===== src/rtl/alarm_scheduler_pkg.sv =====
// alarm_scheduler_pkg
//   Shared types and helpers for the alarm scheduler slice.
//   - N_CH_DEF / SEC_W_DEF : default channel count and seconds width
//   - ch_cfg_t             : per-channel programmed configuration
//   - evt_t                : one delivered event (channel + stamped second)
//   - rr_wrap()            : circular index helper used by the arbiter
package alarm_scheduler_pkg;

  localparam int N_CH_DEF  = 4;
  localparam int SEC_W_DEF = 16;
  localparam int CH_W_DEF  = $clog2(N_CH_DEF);

  typedef struct packed {
    logic                 en;
    logic [SEC_W_DEF-1:0] period;
    logic                 oneshot;
  } ch_cfg_t;

  typedef struct packed {
    logic [CH_W_DEF-1:0]  ch;
    logic [SEC_W_DEF-1:0] second;
  } evt_t;

  // (base + off) mod n for base < n and off < n, without a divider.
  function automatic int rr_wrap(input int base, input int off, input int n);
    int s;
    s = base + off;
    return (s >= n) ? (s - n) : s;
  endfunction

endpackage


===== src/rtl/alarm_scheduler_if.sv =====
// alarm_scheduler_if
//   Event output channel of the alarm scheduler.
//   Handshake: an event transfers on a clock edge where evt_valid and
//   evt_ready are both 1. While evt_valid=1 and evt_ready=0 the producer
//   holds evt_ch/evt_second stable; evt_valid never depends on evt_ready.
//   Signals: evt_valid, evt_ready, evt_ch[CH_W], evt_second[SEC_W]
//   Modports: master (scheduler side), slave (consumer side)
interface alarm_scheduler_if #(
  parameter int N_CH  = 4,
  parameter int SEC_W = 16,
  parameter int CH_W  = $clog2(N_CH)
) ();
  logic             evt_valid;
  logic             evt_ready;
  logic [CH_W-1:0]  evt_ch;
  logic [SEC_W-1:0] evt_second;

  modport master (output evt_valid, output evt_ch, output evt_second, input evt_ready);
  modport slave  (input evt_valid, input evt_ch, input evt_second, output evt_ready);
endinterface


===== src/rtl/alarm_rr_arbiter.sv =====
// alarm_rr_arbiter
//   Combinational round-robin search: first set request at or after ptr_i,
//   wrapping around. The pointer register lives in the parent.
//   Ports: req_i[N_CH] requests, ptr_i search start, en_i grant enable,
//          gnt_o granted index, gnt_vld_o a grant was made.
module alarm_rr_arbiter
  import alarm_scheduler_pkg::*;
#(
  parameter int N_CH = 4,
  parameter int CH_W = $clog2(N_CH)   // derived; do not override
) (
  input  logic [N_CH-1:0] req_i,
  input  logic [CH_W-1:0] ptr_i,
  input  logic            en_i,
  output logic [CH_W-1:0] gnt_o,
  output logic            gnt_vld_o
);

  always_comb begin
    gnt_o     = '0;
    gnt_vld_o = 1'b0;
    // Scan from the farthest offset down so the nearest match wins last.
    for (int i = N_CH - 1; i >= 0; i--) begin
      if (en_i && req_i[CH_W'(rr_wrap(int'(ptr_i), i, N_CH))]) begin
        gnt_o     = CH_W'(rr_wrap(int'(ptr_i), i, N_CH));
        gnt_vld_o = 1'b1;
      end
    end
  end

endmodule


===== src/rtl/alarm_scheduler.sv =====
// alarm_scheduler
//   Multi-channel periodic alarm scheduler counting pps pulses. Expired
//   channels raise pending flags which are delivered one at a time,
//   round-robin, through a single-entry event register.
//   Ports: clk_50m, rst (sync, active-high), pps, second[SEC_W],
//          cfg_we/cfg_ch/cfg_en/cfg_period (config write, always accepted),
//          evt (alarm_scheduler_if.master: evt_valid/ready/ch/second),
//          pending[N_CH], overrun[N_CH] (sticky), dbg_rr_ptr_o (RR pointer).
//   Build option ALARM_SCHEDULER_ONESHOT_EN adds cfg_oneshot: a one-shot
//   channel clears its enable at its first expiry.
module alarm_scheduler
  import alarm_scheduler_pkg::*;
#(
  parameter int N_CH  = N_CH_DEF,
  parameter int SEC_W = SEC_W_DEF,
  parameter int CH_W  = $clog2(N_CH)  // derived; do not override
) (
  input  logic             clk_50m,
  input  logic             rst,
  input  logic             pps,
  input  logic [SEC_W-1:0] second,
  input  logic             cfg_we,
  input  logic [CH_W-1:0]  cfg_ch,
  input  logic             cfg_en,
  input  logic [SEC_W-1:0] cfg_period,
`ifdef ALARM_SCHEDULER_ONESHOT_EN
  input  logic             cfg_oneshot,
`endif
  alarm_scheduler_if.master evt,
  output logic [N_CH-1:0]  pending,
  output logic [N_CH-1:0]  overrun,
  output logic [CH_W-1:0]  dbg_rr_ptr_o
);

  logic [N_CH-1:0]  en_q, en_d, pend_q, pend_d, ovr_q, ovr_d;
  logic [SEC_W-1:0] per_q[N_CH], per_d[N_CH];
  logic [SEC_W-1:0] cnt_q[N_CH], cnt_d[N_CH];
  logic [SEC_W-1:0] stamp_q[N_CH], stamp_d[N_CH];
`ifdef ALARM_SCHEDULER_ONESHOT_EN
  logic [N_CH-1:0]  os_q, os_d;
`endif
  logic [CH_W-1:0]  ptr_q, ptr_d;
  logic             evt_valid_q, evt_valid_d;
  logic [CH_W-1:0]  evt_ch_q, evt_ch_d;
  logic [SEC_W-1:0] evt_sec_q, evt_sec_d;

  logic [N_CH-1:0]  wr, act, gr;
  logic [CH_W-1:0]  gnt;
  logic             gnt_vld, load;

  // The output register reloads when empty or when its event leaves now.
  assign load = !evt_valid_q || evt.evt_ready;

  alarm_rr_arbiter #(.N_CH(N_CH), .CH_W(CH_W)) u_arb (
    .req_i     (pend_q),
    .ptr_i     (ptr_q),
    .en_i      (load),
    .gnt_o     (gnt),
    .gnt_vld_o (gnt_vld)
  );

  always_comb begin
    wr  = '0;
    act = '0;
    gr  = '0;
    for (int c = 0; c < N_CH; c++) begin
      wr[c]  = cfg_we && (cfg_ch == CH_W'(c));
      act[c] = en_q[c] && (per_q[c] != '0);
      gr[c]  = gnt_vld && (gnt == CH_W'(c));
    end
  end

  always_comb begin
    en_d   = en_q;
    pend_d = pend_q;
    ovr_d  = ovr_q;
    per_d  = per_q;
    cnt_d  = cnt_q;
    stamp_d = stamp_q;
`ifdef ALARM_SCHEDULER_ONESHOT_EN
    os_d   = os_q;
`endif
    for (int c = 0; c < N_CH; c++) begin
      if (wr[c]) begin
        // A config write overrides counting on this edge entirely.
        en_d[c]   = cfg_en;
        per_d[c]  = cfg_period;
        cnt_d[c]  = cfg_period;
        pend_d[c] = 1'b0;
        ovr_d[c]  = 1'b0;
`ifdef ALARM_SCHEDULER_ONESHOT_EN
        os_d[c]   = cfg_oneshot;
`endif
      end else begin
        if (gr[c]) pend_d[c] = 1'b0;
        if (pps && act[c]) begin
          if (cnt_q[c] <= SEC_W'(1)) begin
            // A same-cycle grant frees the slot, so this is not an overrun.
            if (pend_q[c] && !gr[c]) ovr_d[c] = 1'b1;
            pend_d[c]  = 1'b1;
            stamp_d[c] = second;
            cnt_d[c]   = per_q[c];
`ifdef ALARM_SCHEDULER_ONESHOT_EN
            if (os_q[c]) en_d[c] = 1'b0;
`endif
          end else begin
            cnt_d[c] = cnt_q[c] - SEC_W'(1);
          end
        end
      end
    end
  end

  always_comb begin
    evt_valid_d = evt_valid_q;
    evt_ch_d    = evt_ch_q;
    evt_sec_d   = evt_sec_q;
    ptr_d       = ptr_q;
    if (load) begin
      if (gnt_vld) begin
        evt_valid_d = 1'b1;
        evt_ch_d    = gnt;
        evt_sec_d   = stamp_q[gnt];
        ptr_d       = (gnt == CH_W'(N_CH - 1)) ? '0 : gnt + CH_W'(1);
      end else begin
        evt_valid_d = 1'b0;
      end
    end
  end

  always_ff @(posedge clk_50m) begin
    if (rst) begin
      en_q        <= '0;
      pend_q      <= '0;
      ovr_q       <= '0;
`ifdef ALARM_SCHEDULER_ONESHOT_EN
      os_q        <= '0;
`endif
      for (int c = 0; c < N_CH; c++) begin
        per_q[c]   <= '0;
        cnt_q[c]   <= '0;
        stamp_q[c] <= '0;
      end
      ptr_q       <= '0;
      evt_valid_q <= 1'b0;
      evt_ch_q    <= '0;
      evt_sec_q   <= '0;
    end else begin
      en_q        <= en_d;
      pend_q      <= pend_d;
      ovr_q       <= ovr_d;
`ifdef ALARM_SCHEDULER_ONESHOT_EN
      os_q        <= os_d;
`endif
      per_q       <= per_d;
      cnt_q       <= cnt_d;
      stamp_q     <= stamp_d;
      ptr_q       <= ptr_d;
      evt_valid_q <= evt_valid_d;
      evt_ch_q    <= evt_ch_d;
      evt_sec_q   <= evt_sec_d;
    end
  end

  assign evt.evt_valid  = evt_valid_q;
  assign evt.evt_ch     = evt_ch_q;
  assign evt.evt_second = evt_sec_q;
  assign pending        = pend_q;
  assign overrun        = ovr_q;
  assign dbg_rr_ptr_o   = ptr_q;

endmodule


===== src/flat_wrapper.sv =====
// flat-port wrapper written by rule: the top's interface ports become plain ports
module alarm_scheduler_flat import alarm_scheduler_pkg::*;
#(
  parameter int N_CH  = N_CH_DEF,
  parameter int SEC_W = SEC_W_DEF,
  parameter int CH_W  = $clog2(N_CH)                             
)
  (clk_50m, rst, pps, second, cfg_we, cfg_ch, cfg_en, cfg_period, pending, overrun, dbg_rr_ptr_o, evt_evt_valid, evt_evt_ch, evt_evt_second, evt_evt_ready);
  alarm_scheduler_if #(.N_CH(N_CH), .SEC_W(SEC_W), .CH_W(CH_W)) evt_i ();
  input  logic clk_50m;
  input  logic rst;
  input  logic pps;
  input  logic [SEC_W-1:0] second;
  input  logic cfg_we;
  input  logic [CH_W-1:0] cfg_ch;
  input  logic cfg_en;
  input  logic [SEC_W-1:0] cfg_period;
  output logic [N_CH-1:0] pending;
  output logic [N_CH-1:0] overrun;
  output logic [CH_W-1:0] dbg_rr_ptr_o;
  output wire logic [$bits(evt_i.evt_valid)-1:0] evt_evt_valid;
  output wire logic [$bits(evt_i.evt_ch)-1:0] evt_evt_ch;
  output wire logic [$bits(evt_i.evt_second)-1:0] evt_evt_second;
  input wire logic [$bits(evt_i.evt_ready)-1:0] evt_evt_ready;
  assign evt_evt_valid = evt_i.evt_valid;
  assign evt_evt_ch = evt_i.evt_ch;
  assign evt_evt_second = evt_i.evt_second;
  assign evt_i.evt_ready = evt_evt_ready;
  alarm_scheduler #(.N_CH(N_CH), .SEC_W(SEC_W), .CH_W(CH_W)) u_core (.clk_50m(clk_50m), .rst(rst), .pps(pps), .second(second), .cfg_we(cfg_we), .cfg_ch(cfg_ch), .cfg_en(cfg_en), .cfg_period(cfg_period), .evt(evt_i), .pending(pending), .overrun(overrun), .dbg_rr_ptr_o(dbg_rr_ptr_o));
endmodule

===== config.mk =====
export PLATFORM = asap7
export DESIGN_NAME = alarm_scheduler_flat
export DESIGN_NICKNAME = d
export VERILOG_FILES = /design/src/rtl/alarm_scheduler_pkg.sv /design/src/rtl/alarm_scheduler_if.sv /design/src/rtl/alarm_rr_arbiter.sv /design/src/rtl/alarm_scheduler.sv /design/src/flat_wrapper.sv
export SDC_FILE = /design/constraint.sdc
export NUM_CORES = 1
export LEC_CHECK = 0
export ABC_CLOCK_PERIOD_IN_PS = 375
export BUFFER_PORTS_ARGS = -buffer_cell BUFx4_ASAP7_75t_R
export CORE_MARGIN = 2
export CORE_UTILIZATION = 55
export CORNER = TC
export CTS_CLUSTER_SIZE = 12
export DETAILED_ROUTE_END_ITERATION = 6
export GPL_TIMING_DRIVEN = 1
export PLACE_DENSITY = 0.73
export SLEW_MARGIN = 20
export SYNTH_ARGS = -nofsm -noshare
export SYNTH_HDL_FRONTEND = slang
export SYNTH_SLANG_ARGS = --single-unit

===== constraint.sdc =====
# times in ps, capacitances in fF
create_clock -name clk_50m -period 375 [get_ports clk_50m]
set_input_delay 37.5 -clock clk_50m [delete_from_list [all_inputs] [get_ports clk_50m]]
set_output_delay 37.5 -clock clk_50m [all_outputs]
set_load 0.5 [all_outputs]

After elaboration in Yosys (flattened, before gate mapping)
Index checks and enable logic that the tools add are counted.
W data, S select, Z words.
{"block": "classes", "bitwise_logic": 5, "n_addsub": 12, "order_cmp": 13, "reduce_logical": 53, "n_eq_ne": 6, "mux": 53}
{"cell": "$mux W16", "count": 14}
{"cell": "$le A16 B1 Y1 const B", "count": 4}
{"cell": "$reduce_bool A16 Y1", "count": 4}
{"cell": "$sub A16 B1 Y16 const B", "count": 4}
{"cell": "$bmux W16 S2", "count": 1}
{"cell": "$mux W1", "count": 25}
{"cell": "$logic_and A1 B1 Y1", "count": 24}
{"cell": "$reduce_and A3 Y1", "count": 8}
{"cell": "$mux W2", "count": 9}
{"cell": "$lt A2 B4 Y1 const B", "count": 4}
{"cell": "$ge A3 B3 Y1 const B", "count": 4}
{"cell": "$bmux W1 S2", "count": 4}
{"cell": "$eq A2 B2 Y1 const B", "count": 4}
{"cell": "$reduce_bool A2 Y1", "count": 4}
{"cell": "$reduce_or A2 Y1", "count": 4}
{"cell": "$sub A2 B1 Y2 const B", "count": 4}
{"cell": "$add A2 B2 Y3 const B", "count": 2}
{"cell": "$logic_not A1 Y1", "count": 5}
{"cell": "$eq A2 B1 Y1 const B", "count": 2}
{"cell": "$logic_not A2 Y1", "count": 2}
{"cell": "$not A1 Y1", "count": 4}
{"cell": "$add A2 B1 Y3 const B", "count": 1}
{"cell": "$ge A2 B3 Y1 const B", "count": 1}
{"cell": "$not A2 Y3", "count": 1}
{"cell": "3 further kinds", "count": 3}
{"block": "word_totals", "in_bits": 40, "wordCells": 170, "ff_bits": 225, "output_inout_bits": 29}

Longest topological paths before layout
Gate-level depths: netlist of the first run.
{"block": "logic_depth", "word_depth": 16, "ltp_mapped": 10, "mapped_depth_nobuf": 7}

Hierarchy
A second synthesis of the first run with hierarchy kept.
{"block": "unflattened", "hier_cells": 1451, "area_unflattened_um2": 182.585}
{"mod": "alarm_scheduler", "n_inst": 1, "area_per_inst_um2": 179.305, "cells_per_inst": 1419, "seq_area_each_um2": 65.610}
{"mod": "alarm_rr_arbiter", "n_inst": 1, "area_per_inst_um2": 3.280, "cells_per_inst": 32, "seq_area_each_um2": 0.000}

Least setup slack after synthesis of the first run
OpenSTA, ideal clock, no wires.
{"block": "synth_timing", "path_type": "reg2reg", "startpoint": "register u_core.ptr_q[1], in the netlist u_core.dbg_rr_ptr_o[1]", "endpoint": "register u_core.evt_sec_q[10], in the netlist u_core.evt.evt_second[10]", "path_buffers": 3, "setup_time_ps": 21.3, "slack_ps": 31.2, "path_stages_with_launch": 10, "t_required_ps": 353.7, "period_less_slack_ps": 343.8, "arrival_time_ps": 322.5, "path_cell_list": "DFFHQNx1 -> BUFx2 -> AO21x1 -> OA21x2 -> AO31x2 -> BUFx3 -> AO211x2 -> BUFx2 -> OA33x2 -> OAI21x1"}
{"block": "synth_between", "elab_chain_len": 15, "word_cells_on_any_way": 44, "cone_classes": "add/sub: 7; order compare: 4; mux: 27; bitwise: 1; reduce/logical: 5"}
{"element": "start: declaration", "line": "alarm_scheduler.sv:42", "rtl": "logic [CH_W-1:0] ptr_q, ptr_d;"}
{"element": "start signal: assignment", "line": "alarm_scheduler.sv:158", "rtl": "ptr_q <= ptr_d;"}
{"element": "$add A2 B2 Y3", "line": "alarm_scheduler_pkg.sv:27", "rtl": "s = base + off;"}
{"element": "$ge A3 B3 Y1 / $sub A2 B1 Y2 (equally long branches)", "line": "alarm_scheduler_pkg.sv:28", "rtl": "return (s >= n) ? (s - n) : s;"}
{"element": "$mux W2", "line": "alarm_scheduler_pkg.sv:28"}
{"element": "$bmux W1 S2", "line": "alarm_rr_arbiter.sv:24", "rtl": "if (en_i && req_i[CH_W'(rr_wrap(int'(ptr_i), i, N_CH))]) begin"}
{"element": "$mux W1 (not written as such) (2 in a row)", "line": "alarm_rr_arbiter.sv:24"}
{"element": "$logic_and A1 B1 Y1", "line": "alarm_rr_arbiter.sv:24"}
{"element": "$mux W2 (4 in a row)", "line": "alarm_rr_arbiter.sv:24"}
{"element": "$not A2 Y3 (not written as such)", "line": "alarm_scheduler.sv:123", "rtl": "evt_sec_d = stamp_q[gnt];"}
{"element": "$bmux W16 S2", "line": "alarm_scheduler.sv:123"}
{"element": "$mux W16 (not written as such) (2 in a row)", "line": "alarm_scheduler.sv:123"}
{"element": "end signal: assignment", "line": "alarm_scheduler.sv:161", "rtl": "evt_sec_q <= evt_sec_d;"}
{"element": "end: declaration", "line": "alarm_scheduler.sv:45", "rtl": "logic [SEC_W-1:0] evt_sec_q, evt_sec_d;"}
Parallel ways exist; a longest one is shown, timed or not. The select of a mux whose other input is x is not followed.
A chain may end at the register's enable or synchronous reset.

Worst setup path after layout of the first run
{"block": "layout_timing", "startpoint": "register u_core.ptr_q[0], in the netlist u_core.dbg_rr_ptr_o[0]", "endpoint": "register u_core.evt_sec_q[8], in the netlist u_core.evt.evt_second[8]"}
The elaborated chain is that of the path after synthesis.

==> flow_summary.yaml, run 1 <==
job:
  drv_cap: 0
routing:
  drtIter0Drc: 357
  routed_wl_um: 4040
  route.vias.total: 13600
  wl_m2_um: 1610
  via_per_inst: 8.29
  wl_per_cell_um: 2.47
  drt.antenna.violating_nets: 0
  m4_wirelength_um: 411
  drcViolationCount: 0
  drt_first_pass_iters: 4
  wl_m3_um: 1940
floorplanning:
  dieWidth_um: 22.2
  die_y_um: 22.2
  pin_count: 69
  fp.coreArea_um2: 323
  start_util: 0.565
  die-area_um2: 494
  num_rows: 66
sta:
  fin_setup_tns_ps: 0
  fin_crit_sh: 0.950
  worst_pin_slew_ps: 144
  finalMaxSlewViolations: 0
  fin_crit_ps: 356
  fmax_ghz: 2.81
  finClkSkew_ps: 8.58
  setup_viol: 0
  hold_violations: 0
  relSlewSlack: 0.551
  rsz0062_at_grt: "no"
pwr:
  fin_total_pwr_mw: 2.58
  switching_power_mw: 0.858
  clkPwrFrac: 0.233
  pwr-share-seq: 0.334
  internal_power_mw: 1.73
  cellLeakagePower_nw: 188
  comb_power_share: 0.433
  swShare: 0.332
  ir_drop_v: 0.00574
  power_density_nw_per_um2: 12800
yosys:
  synth.most_common_cell: "DFFHQNx1"
  synthArstFlopShare: 0
  netlist_instances: 1384
  yosysUniqueCellTypes: 37
  syn-cell-area_um2: 183
  yosys.area.top_type: "DFFHQNx1"
  yosysTopAreaCellShare: 0.359
  ys_ff_latch: 225
  ys.flop_type: "DFFHQNx1"
  synth_area_leaders: "DFFHQNx1, OA211x2, NAND2x1"
  synth_area_per_cell_um2: 0.132
  ys_warn_count: 1
  ys_top_cells_by_count: "DFFHQNx1, NAND2x1, OA211x2, OA21x2, NOR2x1"
  syn_nets: 1424
  yosysSeqAreaShare: 0.359
clocking:
  cts_tree: "built"
  numCtsBuffers: 28
  clk_pin_slew_ps: 16
  htree_num_levels: 1
  cts.sinks: 225
  insertion_delay_ps: 102
  cts-root-buf: "BUFx4"
  clockBufferDepth: 3
place:
  io_buffers: 68
  place_hpwl_um: 2670
  globalplace.congestion: 0.575
run_status:
  status: "finished, final reports clean"
grt:
  grt_usage: 0.0956
  overflow: 0
  grt_pass1_vias: 12000
  grt_max_degree: 60
  grt_pass1_wl_um: 6270
hold_path:
  min_path_type: "in -> reg"
setup_path:
  critical_path_class: "reg -> reg"
  required_ps: 469
  cp-end-kind: "flip-flop"
  start_kind: "flip-flop"
  crit_arrival_ps: 450
  critPathMaxFanout: 16
final_layout:
  drive_above_1_share: 0.442
  final_nets: 1526
  diodes: 0
  syn2layout_area_growth_pct: 10.4
flip-flops by register name, summed over array words and instances, names as in the netlist:
register               count
u_core.cnt_q              64
u_core.dbg_rr_ptr_o        2
u_core.en_q                4
u_core.evt.evt_ch          2
u_core.evt.evt_second     16
u_core.evt.evt_valid       1
u_core.overrun             4
u_core.pending             4
u_core.per_q              64
u_core.stamp_q            64
final cells by class:
cell class	count	area, um^2
Clock buffer	49	7.01
Clock inverter	1	0.0729
Fill cell	1678	122
Inverter	48	2.17
Multi-Input combinational cell	1002	106
Sequential cell	225	65.6
Tap cell	132	3.85
Timing Repair Buffer	181	16.5
critical path: stages (launching register included):
cell and delay, ps:
DFFHQNx2 82, BUFx3 35, BUFx3 23, OA211x2 38
AO21x1 25, AO31x2 26, AOI21x1 22, BUFx3 42
AO211x2 39, OAI21x1 10
per-stage QoR:
step / setup slack [ps] / area [um^2] / instances / hold slack [ps] / util
2_1_floorplan: 31.2 / 183 / 1384 / 44.9 / -
4_1_cts: 2.39 / 201 / 1635 / 1.87 / 0.623
5_1_grt: 13.2 / 202 / 1638 / 0.115 / 0.624
6_report: 18.7 / 202 / 1638 / 4.87 / 0.624
3_5_place_dp: 7.32 / 190 / 1524 / 56.8 / 0.587
3_3_place_gp: 12.6 / 190 / 1524 / 56.6 / 0.587
layout by cell type, fill, tap and decap left out, types with 13 or more instances in the layout:
cell type    n
OAI21x1     23
OA211x2    150
AOI21x1     22
OA21x2     129
INVx1       44
OA33x2      16
AND2x2      39
AO211x2     21
AND5x1      17
AO21x1      52
AND3x1      36
BUFx8       26
NAND2x1    170
BUFx2       71
NOR2x1     125
AND4x1      65
BUFx4       71
XNOR2x2     27
DFFHQNx1   224
OR3x1       44
XOR2x2      25
OR2x2       13
BUFx3       40
cells by family (layout without fill, tap and decap cells):
kind of cell | Yosys count | after routing | synth area share
flops | 225 | 225 | 0.359
simple gates | 514 | 514 | 0.256
xor+xnor | 52 | 52 | 0.0457
compound gates | 436 | 436 | 0.281
buf+inv | 157 | 279 | 0.0578
routing by layer:
metal  share of wire  track usage
M6           0.00050            0
M4              0.10       0.0154
M3              0.48        0.192
M5             0.021       0.0155
M2              0.40        0.239
M7                 0            0
power groups by stage:
stage	sequential [mW]	combinational (mW)	clock, mW
4_1_cts	0.862	1.11	0.603
6_report	0.863	1.12	0.602
3_3_place_gp	0.885	1.09	0
3_5_place_dp	0.885	1.10	0
5_1_grt	0.865	1.16	0.626
2_1_floorplan	0.873	0.945	0
final timing paths:
check	depth (start not counted)	startpoint	to	slack, ps
worst min-delay path	3	cfg_period[1]	u_core.per_q[49]	5
worst min register to register	1	u_core.per_q[32]	u_core.per_q[32]	57
worst max register to register	9	u_core.dbg_rr_ptr_o[0]	u_core.evt.evt_second[8]	19
worst max-delay path	9	u_core.dbg_rr_ptr_o[0]	u_core.evt.evt_second[8]	19
timing repair:
item,4_1_cts,5_1_grt
resized for setup,0,1
setup buffers,0,1
hold buffers,61,2
hold endpoints to repair,168,2
endpoints found under the setup margin,0,16
(Power assumes the default switching activity.)
==> inputs of run 2 (changes only) <==
--- a/config.mk
+++ b/config.mk
@@ -7,13 +7,15 @@
 export LEC_CHECK = 0
 export ABC_CLOCK_PERIOD_IN_PS = 375
 export BUFFER_PORTS_ARGS = -buffer_cell BUFx4_ASAP7_75t_R
+export CELL_PAD_IN_SITES_DETAIL_PLACEMENT = 0
+export CELL_PAD_IN_SITES_GLOBAL_PLACEMENT = 1
 export CORE_MARGIN = 2
-export CORE_UTILIZATION = 55
+export CORE_UTILIZATION = 50
 export CORNER = TC
 export CTS_CLUSTER_SIZE = 12
 export DETAILED_ROUTE_END_ITERATION = 6
 export GPL_TIMING_DRIVEN = 1
-export PLACE_DENSITY = 0.73
+export PLACE_DENSITY = 0.8
 export SLEW_MARGIN = 20
 export SYNTH_ARGS = -nofsm -noshare
 export SYNTH_HDL_FRONTEND = slang
==> run 2 against run 1 <==
  * Cell count grew 0.67%
  * Maximum frequency shrank 1.3%
  * First-iteration DRC count grew 10%
  * Total power grew 2.8%
  * Sequential share of layout area shrank 0.25 points
  * Utilization shrank 5.8 points
  * Non-clock buffer count is the same
  * Routed wire length grew 3.6%
==> flow_summary.yaml, run 2 (synthesis gave the netlist of run 1 again) <==
run_status:
  status: "finished, final reports clean"
grt:
  grt_pass1_wl_um: 6440
  use_m3: 0.178
  m2_usage: 0.227
  use_m4: 0.0201
  grt_max_degree: 104
  overflow: 0
  grt_usage: 0.0911
  busiest_layer: "M2"
  grt_pass1_vias: 11900
final_layout:
  drive_above_1_share: 0.443
  final_cell_mix: "DFFHQNx1, NAND2x1, OA211x2"
  largestRegisters: "u_core.cnt_q x64, u_core.per_q x64, u_core.stamp_q x64"
  final_nets: 1527
  syn2layout_area_growth_pct: 11.3
  diodes: 0
  fillers: 1856
  layout_commonest_cell: "DFFHQNx1"
place:
  io_buffers: 68
  globalplace.congestion: 0.580
  place_hpwl_um: 2720
setup_path:
  cp-end-kind: "flip-flop"
  start_kind: "flip-flop"
  crit_arrival_ps: 448
  critical_path_class: "reg -> reg"
  crit_top_cell: "AND3x1"
  cp_slowest_cell: "DFFHQNx1"
  crit_chain: "AND3x1 -> AND5x1 -> AND3x1 -> AND2x2 -> NAND2x2 -> NAND2x1 -> OA211x2"
  cp-startpoint: "u_core.cnt_q[40]"
  r2r_cells: 7
  r2r_slack_ps: 14
  r2r-end: "u_core.stamp_q[47]"
  critPathMaxFanout: 32
  r2r-start: "u_core.cnt_q[40]"
  required_ps: 462
  cp-endpoint: "u_core.stamp_q[47]"
  cpPeakStageDelay_ps: 69
routing:
  drcViolationCount: 0
  via_per_inst: 8.23
  drt_first_pass_iters: 4
  drtIter0Drc: 393
  drt.antenna.violating_nets: 0
  routed_wl_um: 4180
  wl_per_cell_um: 2.54
  route.vias.total: 13600
pwr:
  clkPwrFrac: 0.252
  pwr-share-seq: 0.325
  power_density_nw_per_um2: 13100
  ir_drop_v: 0.00661
  cellLeakagePower_nw: 190
  comb_power_share: 0.423
  swShare: 0.330
  switching_power_mw: 0.878
  internal_power_mw: 1.78
floorplanning:
  die_y_um: 23.1
  die-area_um2: 534
  dieWidth_um: 23.1
  pin_count: 69
  fp.coreArea_um2: 359
  num_rows: 70
  start_util: 0.508
clocking:
  clockBufferDepth: 3
  cts-root-buf: "BUFx4"
  cts_tree: "built"
  insertion_delay_ps: 104
  cts_setup_buffers: 0
  clk_pin_slew_ps: 16
  numCtsBuffers: 29
  htree_num_levels: 1
  cts.sinks: 225
sta:
  hold-worst-slack_ps: 6.51
  fin_crit_ps: 361
  fin_setup_tns_ps: 0
  fin_crit_sh: 0.963
  finalMaxSlewViolations: 0
  hold_violations: 0
  rsz0062_at_grt: "no"
  finClkSkew_ps: 8.02
  relSlewSlack: 0.491
  setup_viol: 0
  fmax_ghz: 2.77
  worst_pin_slew_ps: 163
hold_path:
  min_path_cells: 5
  min_path_type: "in -> reg"
  holdCritStartpoint: "cfg_period[0]"
job:
  drv_cap: 0
[run 2: final cells by class]
cell class                 count  area, um^2  area share
multi-input combinational   1002         106       0.524
tap                          140        4.08      0.0201
sequential                   225        65.6       0.323
clock inverter                 4       0.335     0.00165
inverter                      48        2.17      0.0107
timing repair buffer         181        16.9      0.0830
clock buffer                  49        7.73      0.0380
[run 2: how the worst min path moves through the flow]
stage / endpoint / slack [ps]
finish: u_core.cnt_q[48] / 7
global route: u_core.cnt_q[17] / 1
CTS: u_core.cnt_q[48] / 0.2
detailed placement: u_core.per_q[32] / 59
global placement: u_core.per_q[32] / 59
floorplan: u_core.per_q[28] / 45
[run 2: power groups by stage]
stage	Combinational [mW]	Clock [mW]	Sequential, mW
floorplan	0.945	0	0.873
global placement	1.10	0	0.887
detailed placement	1.10	0	0.887
CTS	1.12	0.673	0.863
global route	1.17	0.700	0.866
finish	1.12	0.669	0.864
[run 2: layer usage]
layer,wire [um],vias to the layer above,part of all wire
M7,0,-,0
M6,0,0,0
M5,91,0,0.022
M4,407,84,0.097
M3,1960,769,0.47
M2,1730,7536,0.41
M1,-,5176,-
[run 2: through the flow]
stage / total power, mW / util / worst slack [ps] / cell area, um^2 / instances
after CTS: 2.66 / 0.564 / 11.5 / 203 / 1645
final: 2.66 / 0.566 / 14.0 / 203 / 1649
after global placement: 1.98 / 0.528 / 17.6 / 190 / 1526
after detailed placement: 1.99 / 0.528 / 13.0 / 190 / 1526
after global routing: 2.74 / 0.566 / 2.25 / 203 / 1649
after floorplan: 1.82 / - / 31.2 / 183 / 1384
[run 2: repair_timing]
| item | CTS | global route |
|---|---|---|
| endpoints found under the setup margin | 0 | 5 |
| endpoints found under the hold margin | 200 | 3 |
| resized for setup | 0 | 1 |
| hold buffers | 66 | 3 |
[run 2: worst max-delay path, delay by kind of cell, from the launching register on]
kind / cells / cell delay, ps
DFF: 1 / 69
and+or+nand+nor: 6 / 231
AOI/OAI and AO/OA: 1 / 31
==> inputs of run 3 (changes only) <==
--- a/config.mk
+++ b/config.mk
@@ -10,13 +10,15 @@
 export CELL_PAD_IN_SITES_DETAIL_PLACEMENT = 0
 export CELL_PAD_IN_SITES_GLOBAL_PLACEMENT = 1
 export CORE_MARGIN = 2
-export CORE_UTILIZATION = 50
+export CORE_UTILIZATION = 38
 export CORNER = TC
 export CTS_CLUSTER_SIZE = 12
 export DETAILED_ROUTE_END_ITERATION = 6
 export GPL_TIMING_DRIVEN = 1
-export PLACE_DENSITY = 0.8
+export PLACE_DENSITY = 0.64
 export SLEW_MARGIN = 20
 export SYNTH_ARGS = -nofsm -noshare
 export SYNTH_HDL_FRONTEND = slang
+export SYNTH_HIERARCHICAL = 1
+export SYNTH_MINIMUM_KEEP_SIZE = 0
 export SYNTH_SLANG_ARGS = --single-unit
==> run 3 against run 2 <==
  * Via count grew 0.59%
  * Clock power grew 1%
  * Routed wire length grew 14%
  * Sequential power shrank 7.6%
  * Maximum frequency shrank 1.0%
==> flow_summary.yaml, run 3 <==
run_status:
  status: "finished, final reports clean"
clocking:
  cts_tree: "built"
  insertion_delay_ps: 92
  numCtsBuffers: 22
  cts.sinks: 225
  htree_num_levels: 1
  clk_pin_slew_ps: 12
  cts-root-buf: "BUFx8"
  clockBufferDepth: 3
sta:
  finalMaxSlewViolations: 0
  hold_violations: 0
  fin_crit_sh: 0.973
  setup_viol: 0
  fin_crit_ps: 365
  relSlewSlack: 0.515
  fmax_ghz: 2.74
  finClkSkew_ps: 9.82
  worst_slack_ps: 10.2
  rsz0062_at_grt: "no"
  fin_setup_tns_ps: 0
  worst_pin_slew_ps: 155
final_layout:
  layout_commonest_cell: "DFFHQNx1"
  syn2layout_area_growth_pct: 9.54
  final_core_util: 0.424
  drive_above_1_share: 0.351
  diodes: 0
  final_cell_mix: "DFFHQNx1, OA211x2, NAND2x1"
  final_nets: 1548
  largestRegisters: "u_core/cnt_q x64, u_core/per_q x64, u_core/stamp_q x64"
pwr:
  power_density_nw_per_um2: 10100
  comb_power_share: 0.271
  swShare: 0.289
  switching_power_mw: 0.584
  pwr-share-seq: 0.394
  ir_drop_v: 0.00559
  cellLeakagePower_nw: 197
  clkPwrFrac: 0.334
  internal_power_mw: 1.44
setup_path:
  critPathMaxFanout: 16
  critical_path_class: "reg -> reg"
  r2r_slack_ps: 10
  cp-end-kind: "flip-flop"
  crit_chain: "INVx2 -> BUFx6f -> AND2x4 -> AO21x1 -> AO22x1 -> AO21x1 -> AO21x2 -> INVx1 -> BUFx3 -> OA211x2 -> OR3x1 -> AND3x1"
  r2r-start: "u_core/dbg_rr_ptr_o[0]"
  cp_slowest_cell: "DFFHQNx1"
  path_buf_inv: 4
  required_ps: 450
  start_kind: "flip-flop"
  r2r_cells: 12
  crit_top_cell: "AO21x1"
  r2r-end: "u_core/evt.evt_second[9]"
  crit_arrival_ps: 439
  crit_family: "compound AO/OA/AOI/OAI gates"
  cpPeakStageDelay_ps: 58
floorplanning:
  fp.coreArea_um2: 471
  num_rows: 80
  dieWidth_um: 25.9
  pin_count: 69
  die_y_um: 25.9
  die-area_um2: 672
  start_util: 0.387
grt:
  overflow: 0
  grt_pass1_vias: 12100
  grt_usage: 0.0813
  grt_pass1_wl_um: 7080
  grt_max_degree: 59
yosys:
  ys_warn_count: 34
  syn_nets: 1491
  yosysUniqueCellTypes: 36
  ys_ff_latch: 225
  syn-cell-area_um2: 183
  synth_area_leaders: "DFFHQNx1, OA211x2, NAND2x1"
  yosys.area.top_type: "DFFHQNx1"
  netlist_instances: 1451
  yosysSeqAreaShare: 0.359
  ys.flop_type: "DFFHQNx1"
  ys_top_cells_by_count: "DFFHQNx1, OA211x2, NAND2x1, INVx1, BUFx2"
  yosysTopAreaCellShare: 0.359
  synth_area_per_cell_um2: 0.126
  synth.most_common_cell: "DFFHQNx1"
  synthArstFlopShare: 0
routing:
  routed_wl_um: 4770
  wl_per_cell_um: 2.86
  drtIter0Drc: 437
  drcViolationCount: 0
  drt_first_pass_iters: 4
  via_per_inst: 8.18
  route.vias.total: 13600
  drt.antenna.violating_nets: 0
hold_path:
  min_path_type: "in -> reg"
  min_path_cells: 4
  holdCritStartpoint: "cfg_period[8]"
  min_to: "u_core/cnt_q[8]"
place:
  globalplace.congestion: 0.562
  dpl_worst_slack_ps: 4.74
  place_hpwl_um: 3220
  io_buffers: 68
job:
  drv_cap: 0
-- run 3: cell types whose count changed in the layout (fill, tap and decap cells not counted), sizes merged, moves of 14 or more --
| cell | previous run | this run |
|---|---|---|
| AND4 | 65 | 43 |
| OA33 | 16 | 2 |
| AO21 | 52 | 96 |
| AO32 | 1 | 44 |
| OAI22 | 0 | 14 |
| BUF | 230 | 173 |
| OA21 | 129 | 64 |
| NAND2 | 172 | 133 |
| NOR2 | 125 | 66 |
| AO211 | 21 | 1 |
| INV | 52 | 131 |
| OR3 | 44 | 71 |
| AND3 | 36 | 50 |
-- run 3: cells by family after synthesis --
logic type	count (synthesis)	share of synthesized area
simple gates	462	0.231
flops	225	0.359
buf+inv	247	0.0791
compound gates	472	0.291
xor+xnor	45	0.0395
-- run 3: cell type report --
cell class | count | area, um^2
tap | 160 | 4.67
timing repair buffer | 149 | 14.2
sequential | 225 | 65.6
clock buffer | 24 | 7.14
inverter | 131 | 5.83
fill | 2369 | 271
multi-input combinational | 979 | 103
-- run 3: power by group through the flow --
stage | logic, mW | clock network, mW | registers [mW]
after floorplan | 0.462 | 0 | 0.809
after global placement | 0.541 | 0 | 0.816
after detailed placement | 0.540 | 0 | 0.816
after CTS | 0.549 | 0.687 | 0.798
after global routing | 0.574 | 0.709 | 0.799
final | 0.549 | 0.677 | 0.798
-- run 3: repair_timing --
action / CTS / global route
hold endpoints to repair: 96 / 0
endpoints found under the setup margin: 1 / 17
pin swaps: 0 / 0
hold buffers: 34 / 0
resized for setup: 1 / 2
setup buffers: 0 / 1
-- run 3: how the worst max path moves through the flow --
stage / slack (ps) / depth (start not counted) / start / end
2_1_floorplan: 0.06 / 13 / u_core/evt.evt_valid / u_core/evt.evt_second[5]
3_3_place_gp: 6 / 11 / u_core/dbg_rr_ptr_o[0] / u_core/overrun[3]
3_5_place_dp: 5 / 11 / u_core/dbg_rr_ptr_o[0] / u_core/overrun[3]
4_1_cts: 7 / 11 / u_core/dbg_rr_ptr_o[0] / u_core/overrun[3]
5_1_grt: 0.03 / 12 / u_core/dbg_rr_ptr_o[0] / u_core/evt.evt_second[5]
6_report: 10 / 12 / u_core/dbg_rr_ptr_o[0] / u_core/evt.evt_second[9]
-- run 3: through the flow --
| step | hold slack [ps] | std cells | area [um^2] | power [mW] |
|---|---|---|---|---|
| 3_3_place_gp | 59.5 | 1609 | 190 | 1.36 |
| 5_1_grt | 2.08 | 1668 | 200 | 2.08 |
| 2_1_floorplan | 44.0 | 1451 | 183 | 1.27 |
| 6_report | 4.90 | 1668 | 200 | 2.02 |
| 4_1_cts | 0.847 | 1667 | 200 | 2.03 |
| 3_5_place_dp | 58.6 | 1609 | 190 | 1.36 |
-- run 3: worst reg2reg max path, stage delays in order, from the launching register on --
cell	delay, ps
DFFHQNx1	58
INVx2	16
BUFx6f	21
AND2x4	18
AO21x1	25
AO22x1	33
AO21x1	24
AO21x2	33
INVx1	17
BUFx3	31
OA211x2	34
OR3x1	15
AND3x1	25
-- run 3: metal layers --
metal  vias to the layer above  global-route usage  routed length, um
M4                          67              0.0127                278
M5                           0              0.0124                 94
M2                        7707               0.207               2140
M7                           -                   0                  0
M3                         595               0.161               2250
M6                           0                   0                  0
M1                        5276                   -                  -
